`src/rtl/id_ex_stage_if.sv`:
```
// id_ex_stage_if: IF/ID inputs, regfile read port, hazard controls and ID/EX outputs of the decode stage.
interface id_ex_stage_if #(parameter int XLEN = 32);
    logic [31:0]     instr_d;
    logic [XLEN-1:0] pc_d;
    logic            valid_d;
    logic [4:0]      rs1_addr, rs2_addr;
    logic [XLEN-1:0] rs1_data, rs2_data;
    logic            flush_e, hold_e, stall_fd, valid_e;
    logic [XLEN-1:0] pc_e, rs1_data_e, rs2_data_e, imm_e;
    logic [4:0]      rs1_e, rs2_e, rd_e;
    logic [2:0]      funct3_e;
    logic            funct7b5_e;
    logic [6:0]      opcode_e;
    logic            reg_we_e, mem_read_e, mem_write_e, branch_e, jump_e, illegal_e;
    modport slave (
        input  instr_d, pc_d, valid_d, rs1_data, rs2_data, flush_e, hold_e,
        output rs1_addr, rs2_addr, stall_fd, valid_e, pc_e, rs1_data_e, rs2_data_e, imm_e,
               rs1_e, rs2_e, rd_e, funct3_e, funct7b5_e, opcode_e,
               reg_we_e, mem_read_e, mem_write_e, branch_e, jump_e, illegal_e
    );
    modport master (
        output instr_d, pc_d, valid_d, rs1_data, rs2_data, flush_e, hold_e,
        input  rs1_addr, rs2_addr, stall_fd, valid_e, pc_e, rs1_data_e, rs2_data_e, imm_e,
               rs1_e, rs2_e, rd_e, funct3_e, funct7b5_e, opcode_e,
               reg_we_e, mem_read_e, mem_write_e, branch_e, jump_e, illegal_e
    );
endinterface

```
`src/rtl/id_ex_stage.sv`:
```
// id_ex_stage: RV32I decode, immediate generation, load-use detection and ID/EX register.
module id_ex_stage #(
    parameter int          XLEN      = 32,
    parameter logic [31:0] NOP_INSTR = 32'h0000_0013
) (
    input logic           clk,
    input logic           reset_n,
    id_ex_stage_if.slave  bus
);
    logic [31:0]     in;
    logic [6:0]      op;
    logic            is_r, is_i, is_ld, is_st, is_br, is_jal, is_jalr, is_lui, is_auipc;
    logic            legal, uses_rs1, uses_rs2, live, load_use, kill;
    logic [XLEN-1:0] imm;
    assign in       = bus.instr_d;
    assign op       = in[6:0];
    assign is_r     = op == 7'b0110011;
    assign is_i     = op == 7'b0010011;
    assign is_ld    = op == 7'b0000011;
    assign is_st    = op == 7'b0100011;
    assign is_br    = op == 7'b1100011;
    assign is_jal   = op == 7'b1101111;
    assign is_jalr  = op == 7'b1100111;
    assign is_lui   = op == 7'b0110111;
    assign is_auipc = op == 7'b0010111;
    assign legal    = is_r | is_i | is_ld | is_st | is_br | is_jal | is_jalr | is_lui | is_auipc;
    assign uses_rs1 = is_r | is_i | is_ld | is_st | is_br | is_jalr;
    assign uses_rs2 = is_r | is_st | is_br;
    assign live     = bus.valid_d && in != NOP_INSTR;
    assign bus.rs1_addr = in[19:15];
    assign bus.rs2_addr = in[24:20];
    assign load_use = bus.valid_e & bus.mem_read_e & (bus.rd_e != 5'd0) & bus.valid_d &
                      ((uses_rs1 & (bus.rd_e == in[19:15])) | (uses_rs2 & (bus.rd_e == in[24:20])));
    assign bus.stall_fd = reset_n & ~bus.flush_e & (bus.hold_e | load_use);
    // Anything that must not reach EX as a live instruction becomes a bubble.
    assign kill = bus.flush_e | load_use | ~live;
    assign imm = (is_i | is_ld | is_jalr) ? {{(XLEN-12){in[31]}}, in[31:20]} :
                 is_st                    ? {{(XLEN-12){in[31]}}, in[31:25], in[11:7]} :
                 is_br                    ? {{(XLEN-12){in[31]}}, in[7], in[30:25], in[11:8], 1'b0} :
                 (is_lui | is_auipc)      ? {{(XLEN-31){in[31]}}, in[30:12], 12'b0} :
                 is_jal                   ? {{(XLEN-20){in[31]}}, in[19:12], in[20], in[30:21], 1'b0} :
                                            '0;
    always_ff @(posedge clk) begin
        if (!reset_n) begin
            bus.valid_e     <= 1'b0;
            bus.pc_e        <= '0;
            bus.rs1_data_e  <= '0;
            bus.rs2_data_e  <= '0;
            bus.imm_e       <= '0;
            bus.rs1_e       <= '0;
            bus.rs2_e       <= '0;
            bus.rd_e        <= '0;
            bus.funct3_e    <= '0;
            bus.funct7b5_e  <= 1'b0;
            bus.opcode_e    <= '0;
            bus.reg_we_e    <= 1'b0;
            bus.mem_read_e  <= 1'b0;
            bus.mem_write_e <= 1'b0;
            bus.branch_e    <= 1'b0;
            bus.jump_e      <= 1'b0;
            bus.illegal_e   <= 1'b0;
        end else if (bus.flush_e || !bus.hold_e) begin
            bus.valid_e     <= !kill;
            bus.pc_e        <= bus.pc_d;
            bus.rs1_data_e  <= bus.rs1_data;
            bus.rs2_data_e  <= bus.rs2_data;
            bus.imm_e       <= imm;
            bus.rs1_e       <= in[19:15];
            bus.rs2_e       <= in[24:20];
            bus.rd_e        <= kill ? 5'd0 : in[11:7];
            bus.funct3_e    <= in[14:12];
            bus.funct7b5_e  <= in[30];
            bus.opcode_e    <= op;
            bus.reg_we_e    <= !kill & legal & !(is_st | is_br) & (in[11:7] != 5'd0);
            bus.mem_read_e  <= !kill & is_ld;
            bus.mem_write_e <= !kill & is_st;
            bus.branch_e    <= !kill & is_br;
            bus.jump_e      <= !kill & (is_jal | is_jalr);
            bus.illegal_e   <= !kill & !legal;
        end
    end
endmodule

```
`src/flat_wrapper.sv`:
```
// flat-port wrapper written by rule: the top's interface ports become plain ports
module id_ex_stage_flat 
#(
    parameter int          XLEN      = 32,
    parameter logic [31:0] NOP_INSTR = 32'h0000_0013
)
  (clk, reset_n, bus_instr_d, bus_pc_d, bus_valid_d, bus_rs1_data, bus_rs2_data, bus_flush_e, bus_hold_e, bus_rs1_addr, bus_rs2_addr, bus_stall_fd, bus_valid_e, bus_pc_e, bus_rs1_data_e, bus_rs2_data_e, bus_imm_e, bus_rs1_e, bus_rs2_e, bus_rd_e, bus_funct3_e, bus_funct7b5_e, bus_opcode_e, bus_reg_we_e, bus_mem_read_e, bus_mem_write_e, bus_branch_e, bus_jump_e, bus_illegal_e);
  id_ex_stage_if #(.XLEN(XLEN)) bus_i ();
  input logic clk;
  input logic reset_n;
  input wire logic [$bits(bus_i.instr_d)-1:0] bus_instr_d;
  input wire logic [$bits(bus_i.pc_d)-1:0] bus_pc_d;
  input wire logic [$bits(bus_i.valid_d)-1:0] bus_valid_d;
  input wire logic [$bits(bus_i.rs1_data)-1:0] bus_rs1_data;
  input wire logic [$bits(bus_i.rs2_data)-1:0] bus_rs2_data;
  input wire logic [$bits(bus_i.flush_e)-1:0] bus_flush_e;
  input wire logic [$bits(bus_i.hold_e)-1:0] bus_hold_e;
  output wire logic [$bits(bus_i.rs1_addr)-1:0] bus_rs1_addr;
  output wire logic [$bits(bus_i.rs2_addr)-1:0] bus_rs2_addr;
  output wire logic [$bits(bus_i.stall_fd)-1:0] bus_stall_fd;
  output wire logic [$bits(bus_i.valid_e)-1:0] bus_valid_e;
  output wire logic [$bits(bus_i.pc_e)-1:0] bus_pc_e;
  output wire logic [$bits(bus_i.rs1_data_e)-1:0] bus_rs1_data_e;
  output wire logic [$bits(bus_i.rs2_data_e)-1:0] bus_rs2_data_e;
  output wire logic [$bits(bus_i.imm_e)-1:0] bus_imm_e;
  output wire logic [$bits(bus_i.rs1_e)-1:0] bus_rs1_e;
  output wire logic [$bits(bus_i.rs2_e)-1:0] bus_rs2_e;
  output wire logic [$bits(bus_i.rd_e)-1:0] bus_rd_e;
  output wire logic [$bits(bus_i.funct3_e)-1:0] bus_funct3_e;
  output wire logic [$bits(bus_i.funct7b5_e)-1:0] bus_funct7b5_e;
  output wire logic [$bits(bus_i.opcode_e)-1:0] bus_opcode_e;
  output wire logic [$bits(bus_i.reg_we_e)-1:0] bus_reg_we_e;
  output wire logic [$bits(bus_i.mem_read_e)-1:0] bus_mem_read_e;
  output wire logic [$bits(bus_i.mem_write_e)-1:0] bus_mem_write_e;
  output wire logic [$bits(bus_i.branch_e)-1:0] bus_branch_e;
  output wire logic [$bits(bus_i.jump_e)-1:0] bus_jump_e;
  output wire logic [$bits(bus_i.illegal_e)-1:0] bus_illegal_e;
  assign bus_i.instr_d = bus_instr_d;
  assign bus_i.pc_d = bus_pc_d;
  assign bus_i.valid_d = bus_valid_d;
  assign bus_i.rs1_data = bus_rs1_data;
  assign bus_i.rs2_data = bus_rs2_data;
  assign bus_i.flush_e = bus_flush_e;
  assign bus_i.hold_e = bus_hold_e;
  assign bus_rs1_addr = bus_i.rs1_addr;
  assign bus_rs2_addr = bus_i.rs2_addr;
  assign bus_stall_fd = bus_i.stall_fd;
  assign bus_valid_e = bus_i.valid_e;
  assign bus_pc_e = bus_i.pc_e;
  assign bus_rs1_data_e = bus_i.rs1_data_e;
  assign bus_rs2_data_e = bus_i.rs2_data_e;
  assign bus_imm_e = bus_i.imm_e;
  assign bus_rs1_e = bus_i.rs1_e;
  assign bus_rs2_e = bus_i.rs2_e;
  assign bus_rd_e = bus_i.rd_e;
  assign bus_funct3_e = bus_i.funct3_e;
  assign bus_funct7b5_e = bus_i.funct7b5_e;
  assign bus_opcode_e = bus_i.opcode_e;
  assign bus_reg_we_e = bus_i.reg_we_e;
  assign bus_mem_read_e = bus_i.mem_read_e;
  assign bus_mem_write_e = bus_i.mem_write_e;
  assign bus_branch_e = bus_i.branch_e;
  assign bus_jump_e = bus_i.jump_e;
  assign bus_illegal_e = bus_i.illegal_e;
  id_ex_stage #(.XLEN(XLEN), .NOP_INSTR(NOP_INSTR)) u_core (.clk(clk), .reset_n(reset_n), .bus(bus_i));
endmodule
```
`config.mk`:
```
export PLATFORM = ihp-sg13g2
export DESIGN_NAME = id_ex_stage_flat
export DESIGN_NICKNAME = d
export VERILOG_FILES = /design/src/rtl/id_ex_stage_if.sv /design/src/rtl/id_ex_stage.sv /design/src/flat_wrapper.sv
export SDC_FILE = /design/constraint.sdc
export NUM_CORES = 1
export LEC_CHECK = 0
export BUFFER_PORTS_ARGS = -buffer_cell sg13g2_buf_4
export CAP_MARGIN = 5
export CORE_MARGIN = 35
export CORE_UTILIZATION = 55
export CTS_BUF_LIST = sg13g2_buf_4
export DETAILED_ROUTE_END_ITERATION = 6
export PLACE_DENSITY = 0.95
export SETUP_SLACK_MARGIN = 0.15
export SYNTH_ARGS = -nofsm -noshare
export SYNTH_HDL_FRONTEND = slang
export SYNTH_SLANG_ARGS = --single-unit
```
`constraint.sdc`:
```
create_clock -name clk -period 1.8 [get_ports clk]
set_input_delay 0.27 -clock clk [delete_from_list [all_inputs] [get_ports clk]]
set_output_delay 0.27 -clock clk [all_outputs]
set_load 0.005 [all_outputs]
```
==> impl_metrics.csv, run 1 <==
group,metric,value,unit
grt,gr-usage-all-layers,11.1,%
setup_path,required,1.53,ns
cts,cts_made_buffers,49,
setup_path,timing.reg2reg.worst_path_depth,15,
grt,antenna_found_initial,0,
place,place.detailed.hpwl,34800,µm
cts,cts.clk_slew.worst_paths,0.04,ns
cts,ctsLongestPathBuffers,3,
floorplan,top_level_ports,305,
timing,holdWs,0.0497,ns
floorplan,number_of_rows_created_at_floorplan,39,
setup_path,timing.rr.end,"u_core.bus.branch_e",
timing,rsz0062_at_grt,"true",
drt,vias,7388,
place,finalWeightedCongestion,0.621,
pwr,power_per_cell_area,399,nW/µm²
finish,area_delta_synth_final,49.9,%
logic_synthesis,dominant_synthesized_flop_cell,"sg13g2_dfrbpq_1",
floorplan,dieWidth,224,µm
flow_run,cap_violations,0,
finish,fraction_of_final_layout_cells_with_drive_strength_greater_than_1,28.7,%
cts,cts_num_sinks,161,
cts,tritoncts,"built",
pwr,p_sw,1.36,mW
logic_synthesis,syn_area_per_cell,17.0,µm²
timing,max-slew-margin-rel,88.3,%
timing,max_fanout_violation_count,1,
setup_path,timing.critical_path.fanout_max,4,
setup_path,cp_data_arrival_time,1.47,ns
timing,timing.final.max_slew_violations,0,
grt,grt_pass1_vias,7305,
setup_path,crit_path_start_kind,"register",
run_status,run_status,"finished, violations left",
logic_synthesis,synth_sequential_area_ratio,60.6,%
drt,detail_route.wirelength.metal2,22100,µm
timing,finalSetupViolations,0,
floorplan,die_outline_area,50100,µm²
setup_path,cp-end-kind,"output port",
setup_path,critical-path-top-delay-family,"simple AND/OR/NAND/NOR gates",
drt,drt-initial-drc-count,614,
cts,cts-root-buf,"sg13g2_buf_4",
pwr,power_frac_seq,65.4,%
place,pre_cts_slack,0.281,ns
floorplan,die_h,224,µm
place,numPortBuffers,304,
logic_synthesis,yosysWarnings,1,
timing,finalWorstSetupSlack,0.0560,ns
setup_path,path_cells,"buf_2 -> xor2_1 -> nor3_2 -> nand3_1 -> a221oi_1 -> nor2_1 -> nor2_2 -> buf_8",
run_status,failed_checks,"max-fanout violations",
setup_path,critPathMaxStageDelay,0.20,ns
pwr,vdd.ir_drop.worst,8.44,mV
drt,first_pass_iters,5,
min_path,timing.hold.worst_path_depth,3,
logic_synthesis,syn_area,13000,µm²
finish,instances_no_fill,1310,
logic_synthesis,ys_seq_elements,161,
timing,final.period_utilization,96.9,%
floorplan,initial_core_util,57.5,%
setup_path,timing.critical_path.slowest_stage_cell,"sg13g2_dfrbpq_2",
setup_path,critPathBufInv,2,
place,place.detailed.instances,1243,
logic_synthesis,syn_inst,765,
finish,antennaDiodeCount,0,
pwr,share_of_power_burned_in_the_clock_network,24.4,%
floorplan,well_tap_count,0,
floorplan,fp.coreArea,22600,µm²
timing,timing.clock.skew,0.0115,ns
drt,drt-total-wl,43500,µm
setup_path,classification_of_the_worst_setup_path,"reg -> out",
timing,tightestPinTransition,0.293,ns
drt,dr_wl_metal4,2060,µm
cts,htreeDepth,5,
timing,fin_crit,1.74,ns
timing,hold_viol_final,0,
finish,finish.net_count,1444,
logic_synthesis,netlist-cell-type-count,34,
timing,timing.fmax,573,MHz
setup_path,worst_r2r_startpoint,"u_core.bus.rd_e[3]",
cts,clkLatencyLatePin,0.39,ns
grt,wire_length_of_the_first_global_routing_pass,61500,µm
drt,post-route-drc-count,0,
pwr,switching_share,17.5,%
min_path,worst_hold_path.endpoint,"u_core.bus.rs2_data_e[6]",
min_path,worstHoldStart,"bus_rs2_data[6]",
pwr,p_int,6.42,mW
pwr,comb_power_share,10.2,%
drt,drt-wirelength-per-cell,33.2,µm
drt,drt.antenna.violating_nets,0,
grt,grt-ovfl-total,0,
drt,detailed_route_vias_per_instance,5.64,
min_path,worst_hold_path_type,"in -> reg",
grt,grt_max_degree,17,
setup_path,timing.reg2reg.setup_slack,0.08,ns
pwr,static-leakage-power,366,nW
drt,routed_metal3_length,19400,µm
[worst max-delay path by stage]
stage                  startpoint                   to  slack, ns  cells after the start
2_1_floorplan     bus_instr_d[20]  u_core.bus.branch_e       0.58                      8
3_3_place_gp      bus_instr_d[23]         bus_stall_fd       0.27                      8
3_5_place_dp      bus_instr_d[23]   u_core.bus.valid_e       0.28                      8
4_1_cts        u_core.bus.rd_e[4]         bus_stall_fd       0.09                      7
5_1_grt        u_core.bus.rd_e[4]         bus_stall_fd      -0.10                      8
6_report       u_core.bus.rd_e[4]         bus_stall_fd       0.06                      8
[cell usage in the layout (no fill, tap or decap), types with 4 or more instances in the layout]
master,count
sg13g2_inv_1,11
sg13g2_a22oi_1,17
sg13g2_o21ai_1,25
sg13g2_nor2_1,17
sg13g2_buf_2,4
sg13g2_xnor2_1,6
sg13g2_xor2_1,4
sg13g2_nand4_1,5
sg13g2_a21oi_1,140
sg13g2_buf_4,352
sg13g2_a221oi_1,5
sg13g2_tiehi,161
sg13g2_dfrbpq_2,5
sg13g2_buf_1,90
sg13g2_dfrbpq_1,156
sg13g2_nand2_1,259
sg13g2_nor4_1,8
sg13g2_nor3_1,7
sg13g2_and2_1,6
sg13g2_nand2b_1,5
[cells in the mapped netlist (2+ instances only)]
| library cell | instances | area (µm²) |
|---|---|---|
| sg13g2_a21o_1 | 2 | 25.4 |
| sg13g2_a21oi_1 | 140 | 1270 |
| sg13g2_a221oi_1 | 5 | 72.6 |
| sg13g2_a22oi_1 | 17 | 184 |
| sg13g2_and2_1 | 6 | 54.4 |
| sg13g2_buf_1 | 57 | 414 |
| sg13g2_buf_4 | 4 | 58.1 |
| sg13g2_buf_8 | 4 | 94.3 |
| sg13g2_dfrbpq_1 | 161 | 7890 |
| sg13g2_inv_1 | 10 | 54.4 |
| sg13g2_nand2_1 | 259 | 1880 |
| sg13g2_nand2b_1 | 5 | 45.4 |
| sg13g2_nand2b_2 | 2 | 29.0 |
| sg13g2_nand3_1 | 3 | 27.2 |
| sg13g2_nand4_1 | 5 | 54.4 |
| sg13g2_nor2_1 | 18 | 131 |
| sg13g2_nor2_2 | 2 | 21.8 |
| sg13g2_nor3_1 | 8 | 72.6 |
| sg13g2_nor3_2 | 2 | 32.7 |
| sg13g2_nor4_1 | 8 | 87.1 |
| sg13g2_o21ai_1 | 25 | 227 |
| sg13g2_or2_1 | 2 | 18.1 |
| sg13g2_xnor2_1 | 6 | 87.1 |
| sg13g2_xor2_1 | 4 | 58.1 |
[cell families after synthesis]
logic type,share of synthesized area (%)
buffers and inverters,4.84
other,0.0558
xor gates and xnor gates,1.12
DFF,60.6
AOI/OAI and AO/OA,13.8
and+or+nand+nor,19.6
[registers in the layout (all words and copies together), names as in the netlist, 3 cells and up]
name / count
u_core.bus.funct3_e: 3
u_core.bus.rs1_data_e: 32
u_core.bus.imm_e: 32
u_core.bus.rs1_e: 5
u_core.bus.opcode_e: 7
u_core.bus.rs2_data_e: 32
u_core.bus.rd_e: 5
u_core.bus.pc_e: 32
u_core.bus.rs2_e: 5
[area by class of cell]
type,count,area (µm²)
Sequential cell,161,7900
Timing Repair Buffer,401,5170
Multi-Input combinational cell,527,4500
Fill cell,785,3140
Tie cell,161,1170
Clock buffer,49,711
Inverter,10,54.4
Clock inverter,1,5.44
[worst register-to-register path, delay by kind of cell (launching register included)]
kind,cells,stage delay [ns]
compound gates,2,0.14
buf+inv,9,0.72
flops,1,0.19
simple gates,4,0.53
[layer usage]
layer | global-route usage [%] | share of wire [%] | vias up
Metal2 | 27.7 | 51 | 3459
Metal4 | 0.203 | 4.7 | 5
Metal5 | 0 | 0.039 | -
Metal3 | 17.6 | 45 | 325
Metal1 | - | - | 3599
[what timing repair did]
| action | CTS | global route |
|---|---|---|
| endpoints found under the hold margin | 0 | 2 |
| gates resized for setup | 6 | 6 |
| endpoints found under the setup margin | 1 | 9 |
| setup buffers | 13 | 2 |
| pin swaps | 2 | 4 |
| hold buffers | 0 | 2 |
[power by group through the flow]
stage          sequential [mW]  clock (mW)  combinational (mW)
2_1_floorplan             5.13           0               0.246
3_3_place_gp              5.13           0               0.737
3_5_place_dp              5.14           0               0.758
4_1_cts                   5.09        1.90               0.773
5_1_grt                   5.10        2.06               0.859
6_report                  5.09        1.90               0.791
[stage by stage]
step | instance area (µm²) | power (mW) | setup TNS [ns] | util [%]
2_1_floorplan | 14200 | 5.37 | 0 | -
3_3_place_gp | 18600 | 5.87 | 0 | 82.1
3_5_place_dp | 18600 | 5.90 | 0 | 82.1
4_1_cts | 19400 | 7.76 | 0 | 85.8
5_1_grt | 19500 | 8.01 | -0.222 | 86.1
6_report | 19500 | 7.78 | 0 | 86.1
No activity file was read; power rests on OpenSTA's default activity.
==> run 2, diff against run 1 <==
==> constraint.sdc (replaced) <==
create_clock -name clk -period 1.8 [get_ports clk]
set_input_delay 0 -clock clk [delete_from_list [all_inputs] [get_ports clk]]
set_output_delay 0 -clock clk [all_outputs]
set_load 0.005 [all_outputs]
==> impl_metrics.csv, run 2 (same netlist as run 1, synthesis figures left out) <==
group,metric,value,unit
run_status,run_status,"finished, violations left",
run_status,failed_checks,"max-fanout violations",
setup_path,timing.critical_path.fanout_max,8,
drt,detailed_route_vias_per_instance,6.91,
pwr,static-leakage-power,337,nW
setup_path,required,2.07,ns
pwr,design_power_total,8.30,mW
drt,drt-initial-drc-count,1449,
grt,grt_pass1_vias,8891,
timing,setup_total_negative_slack,0,ns
timing,fin_crit,1.79,ns
cts,clkLatencyLatePin,0.41,ns
grt,grt_max_degree,17,
floorplan,die_h,224,µm
place,numPortBuffers,304,
setup_path,timing.rr.end,"u_core.bus.reg_we_e",
drt,post-route-drc-count,0,
finish,instances_no_fill,1431,
setup_path,timing.reg2reg.worst_path_depth,8,
finish,antennaDiodeCount,0,
cts,cts.clk_slew.worst_paths,0.04,ns
drt,drt.antenna.violating_nets,0,
place,finalWeightedCongestion,0.619,
min_path,worst_hold_path.endpoint,"u_core.bus.rs1_data_e[28]",
grt,globalRoute.busiestLayer,"Metal2",
floorplan,die_outline_area,50100,µm²
setup_path,crit_path_start_kind,"register",
timing,timing.final.max_slew_violations,0,
min_path,worstHoldStart,"bus_rs1_data[28]",
pwr,vdd.ir_drop.worst,4.04,mV
timing,hold_viol_final,0,
timing,timing.fmax,559,MHz
drt,vias,9885,
finish,fraction_of_final_layout_cells_with_drive_strength_greater_than_1,26.3,%
drt,drt-total-wl,63800,µm
finish,mostFrequentLayoutCells,"353 x sg13g2_buf_4, 259 x sg13g2_nand2_1, 161 x sg13g2_tiehi, 156 x sg13g2_dfrbpq_1, 140 x sg13g2_a21oi_1",
floorplan,top_level_ports,305,
floorplan,well_tap_count,0,
finish,multi_input_comb_area,4520,µm²
finish,postLayoutCoreUtil,95.4,%
min_path,worst_hold_path_type,"in -> reg",
timing,finalSetupViolations,0,
drt,first_pass_iters,5,
setup_path,cp-end-kind,"register",
timing,tightestPinTransition,0.331,ns
finish,area_delta_synth_final,66.0,%
finish,fillers,362,
finish,mostFrequentLayoutCell,"sg13g2_buf_4",
grt,grt-ovfl-total,0,
setup_path,worst_r2r_startpoint,"u_core.bus.rd_e[0]",
cts,tritoncts,"built",
grt,grt_use_metal4,3.30,%
floorplan,number_of_rows_created_at_floorplan,39,
floorplan,initial_core_util,57.5,%
setup_path,classification_of_the_worst_setup_path,"reg -> reg",
grt,antenna_found_initial,0,
floorplan,fp.coreArea,22600,µm²
timing,timing.clock.skew,0.00783,ns
grt,gr-usage-all-layers,14.5,%
min_path,timing.hold.worst_path_depth,4,
pwr,power_per_cell_area,384,nW/µm²
place,place.detailed.instances,1240,
place,place.detailed.hpwl,34400,µm
flow_run,cap_violations,0,
timing,final.period_utilization,99.3,%
cts,htreeDepth,5,
grt,grtUsagemetal3,20.8,%
finish,flip_flop_and_latch_area,7900,µm²
timing,max_fanout_violation_count,1,
grt,grt_util_metal2,35.5,%
setup_path,timing.reg2reg.setup_slack,0.01,ns
cts,cts_num_sinks,161,
cts,cts_made_buffers,49,
timing,max-slew-margin-rel,86.8,%
grt,wire_length_of_the_first_global_routing_pass,79700,µm
cts,ctsLongestPathBuffers,3,
finish,finish.net_count,1565,
setup_path,cp_data_arrival_time,2.06,ns
timing,rsz0062_at_grt,"true",
cts,cts-root-buf,"sg13g2_buf_4",
floorplan,dieWidth,224,µm
drt,drt-wirelength-per-cell,44.6,µm
==> run 2: changes by cell type in the layout (fill, tap and decap cells not counted), moves of 2 or more <==
cell and delta:
sg13g2_buf_1 -13, sg13g2_buf_8 -2, sg13g2_dlygate4sd3_1 +135, sg13g2_nor4_1 -2, sg13g2_nor4_2 +2
==> run 2: area by class of cell <==
cell class | instances | area share (%)
inverters | 10 | 0.252
tie cells | 161 | 5.41
repair buffers | 522 | 33.5
clock buffers | 49 | 3.29
flip-flops and latches | 161 | 36.6
multi-input cells | 527 | 20.9
clock inverters | 1 | 0.0252
==> run 2: power breakdown <==
group          switching, mW  internal, mW  total (mW)
logic                  0.535         0.555        1.09
registers             0.0868          5.02        5.10
clock network           1.10          1.00        2.10
==> run 2: critical path: stages, from the launching register on <==
cell and delay, ns:
sg13g2_dfrbpq_2 0.24, sg13g2_xnor2_1 0.16, sg13g2_nand4_1 0.20, sg13g2_or4_1 0.22
sg13g2_a221oi_1 0.21, sg13g2_buf_1 0.15, sg13g2_or4_2 0.14, sg13g2_buf_1 0.21
sg13g2_o21ai_1 0.12
==> run 2: worst max-delay path by stage <==
stage | from | endpoint | slack [ns] | cells after the start
final | u_core.bus.rd_e[0] | u_core.bus.reg_we_e | 0.01 | 8
after global placement | bus_hold_e | u_core.bus.rs1_data_e[29] | 0.47 | 8
after CTS | u_core.bus.rd_e[1] | bus_stall_fd | 0.24 | 7
after floorplan | u_core.bus.rd_e[2] | u_core.bus.branch_e | 0.64 | 7
after global routing | u_core.bus.rd_e[0] | u_core.bus.rd_e[0] | -0.07 | 8
after detailed placement | bus_hold_e | u_core.bus.pc_e[10] | 0.35 | 8
==> run 2: stage by stage <==
step	hold WS, ns	worst slack (ns)	instance area, µm²
2_1_floorplan	0.0535	0.641	14200
3_3_place_gp	0.157	0.468	18600
3_5_place_dp	0.155	0.354	18600
4_1_cts	0.137	0.240	21500
5_1_grt	0.116	-0.0733	21600
6_report	0.150	0.0119	21600
==> run 2: metal layers <==
| layer | up-vias | routed length (µm) |
|---|---|---|
| Metal4 | 43 | 10300 |
| Metal1 | 3846 | - |
| Metal2 | 4825 | 28500 |
| Metal5 | - | 547 |
| Metal3 | 1171 | 24500 |
==> run 2: timing repair <==
item / CTS / global route
resized for setup: 0 / 10
setup endpoints to repair: 0 / 9
hold endpoints to repair: 160 / 0
hold buffers: 137 / 0
setup buffers: 0 / 4
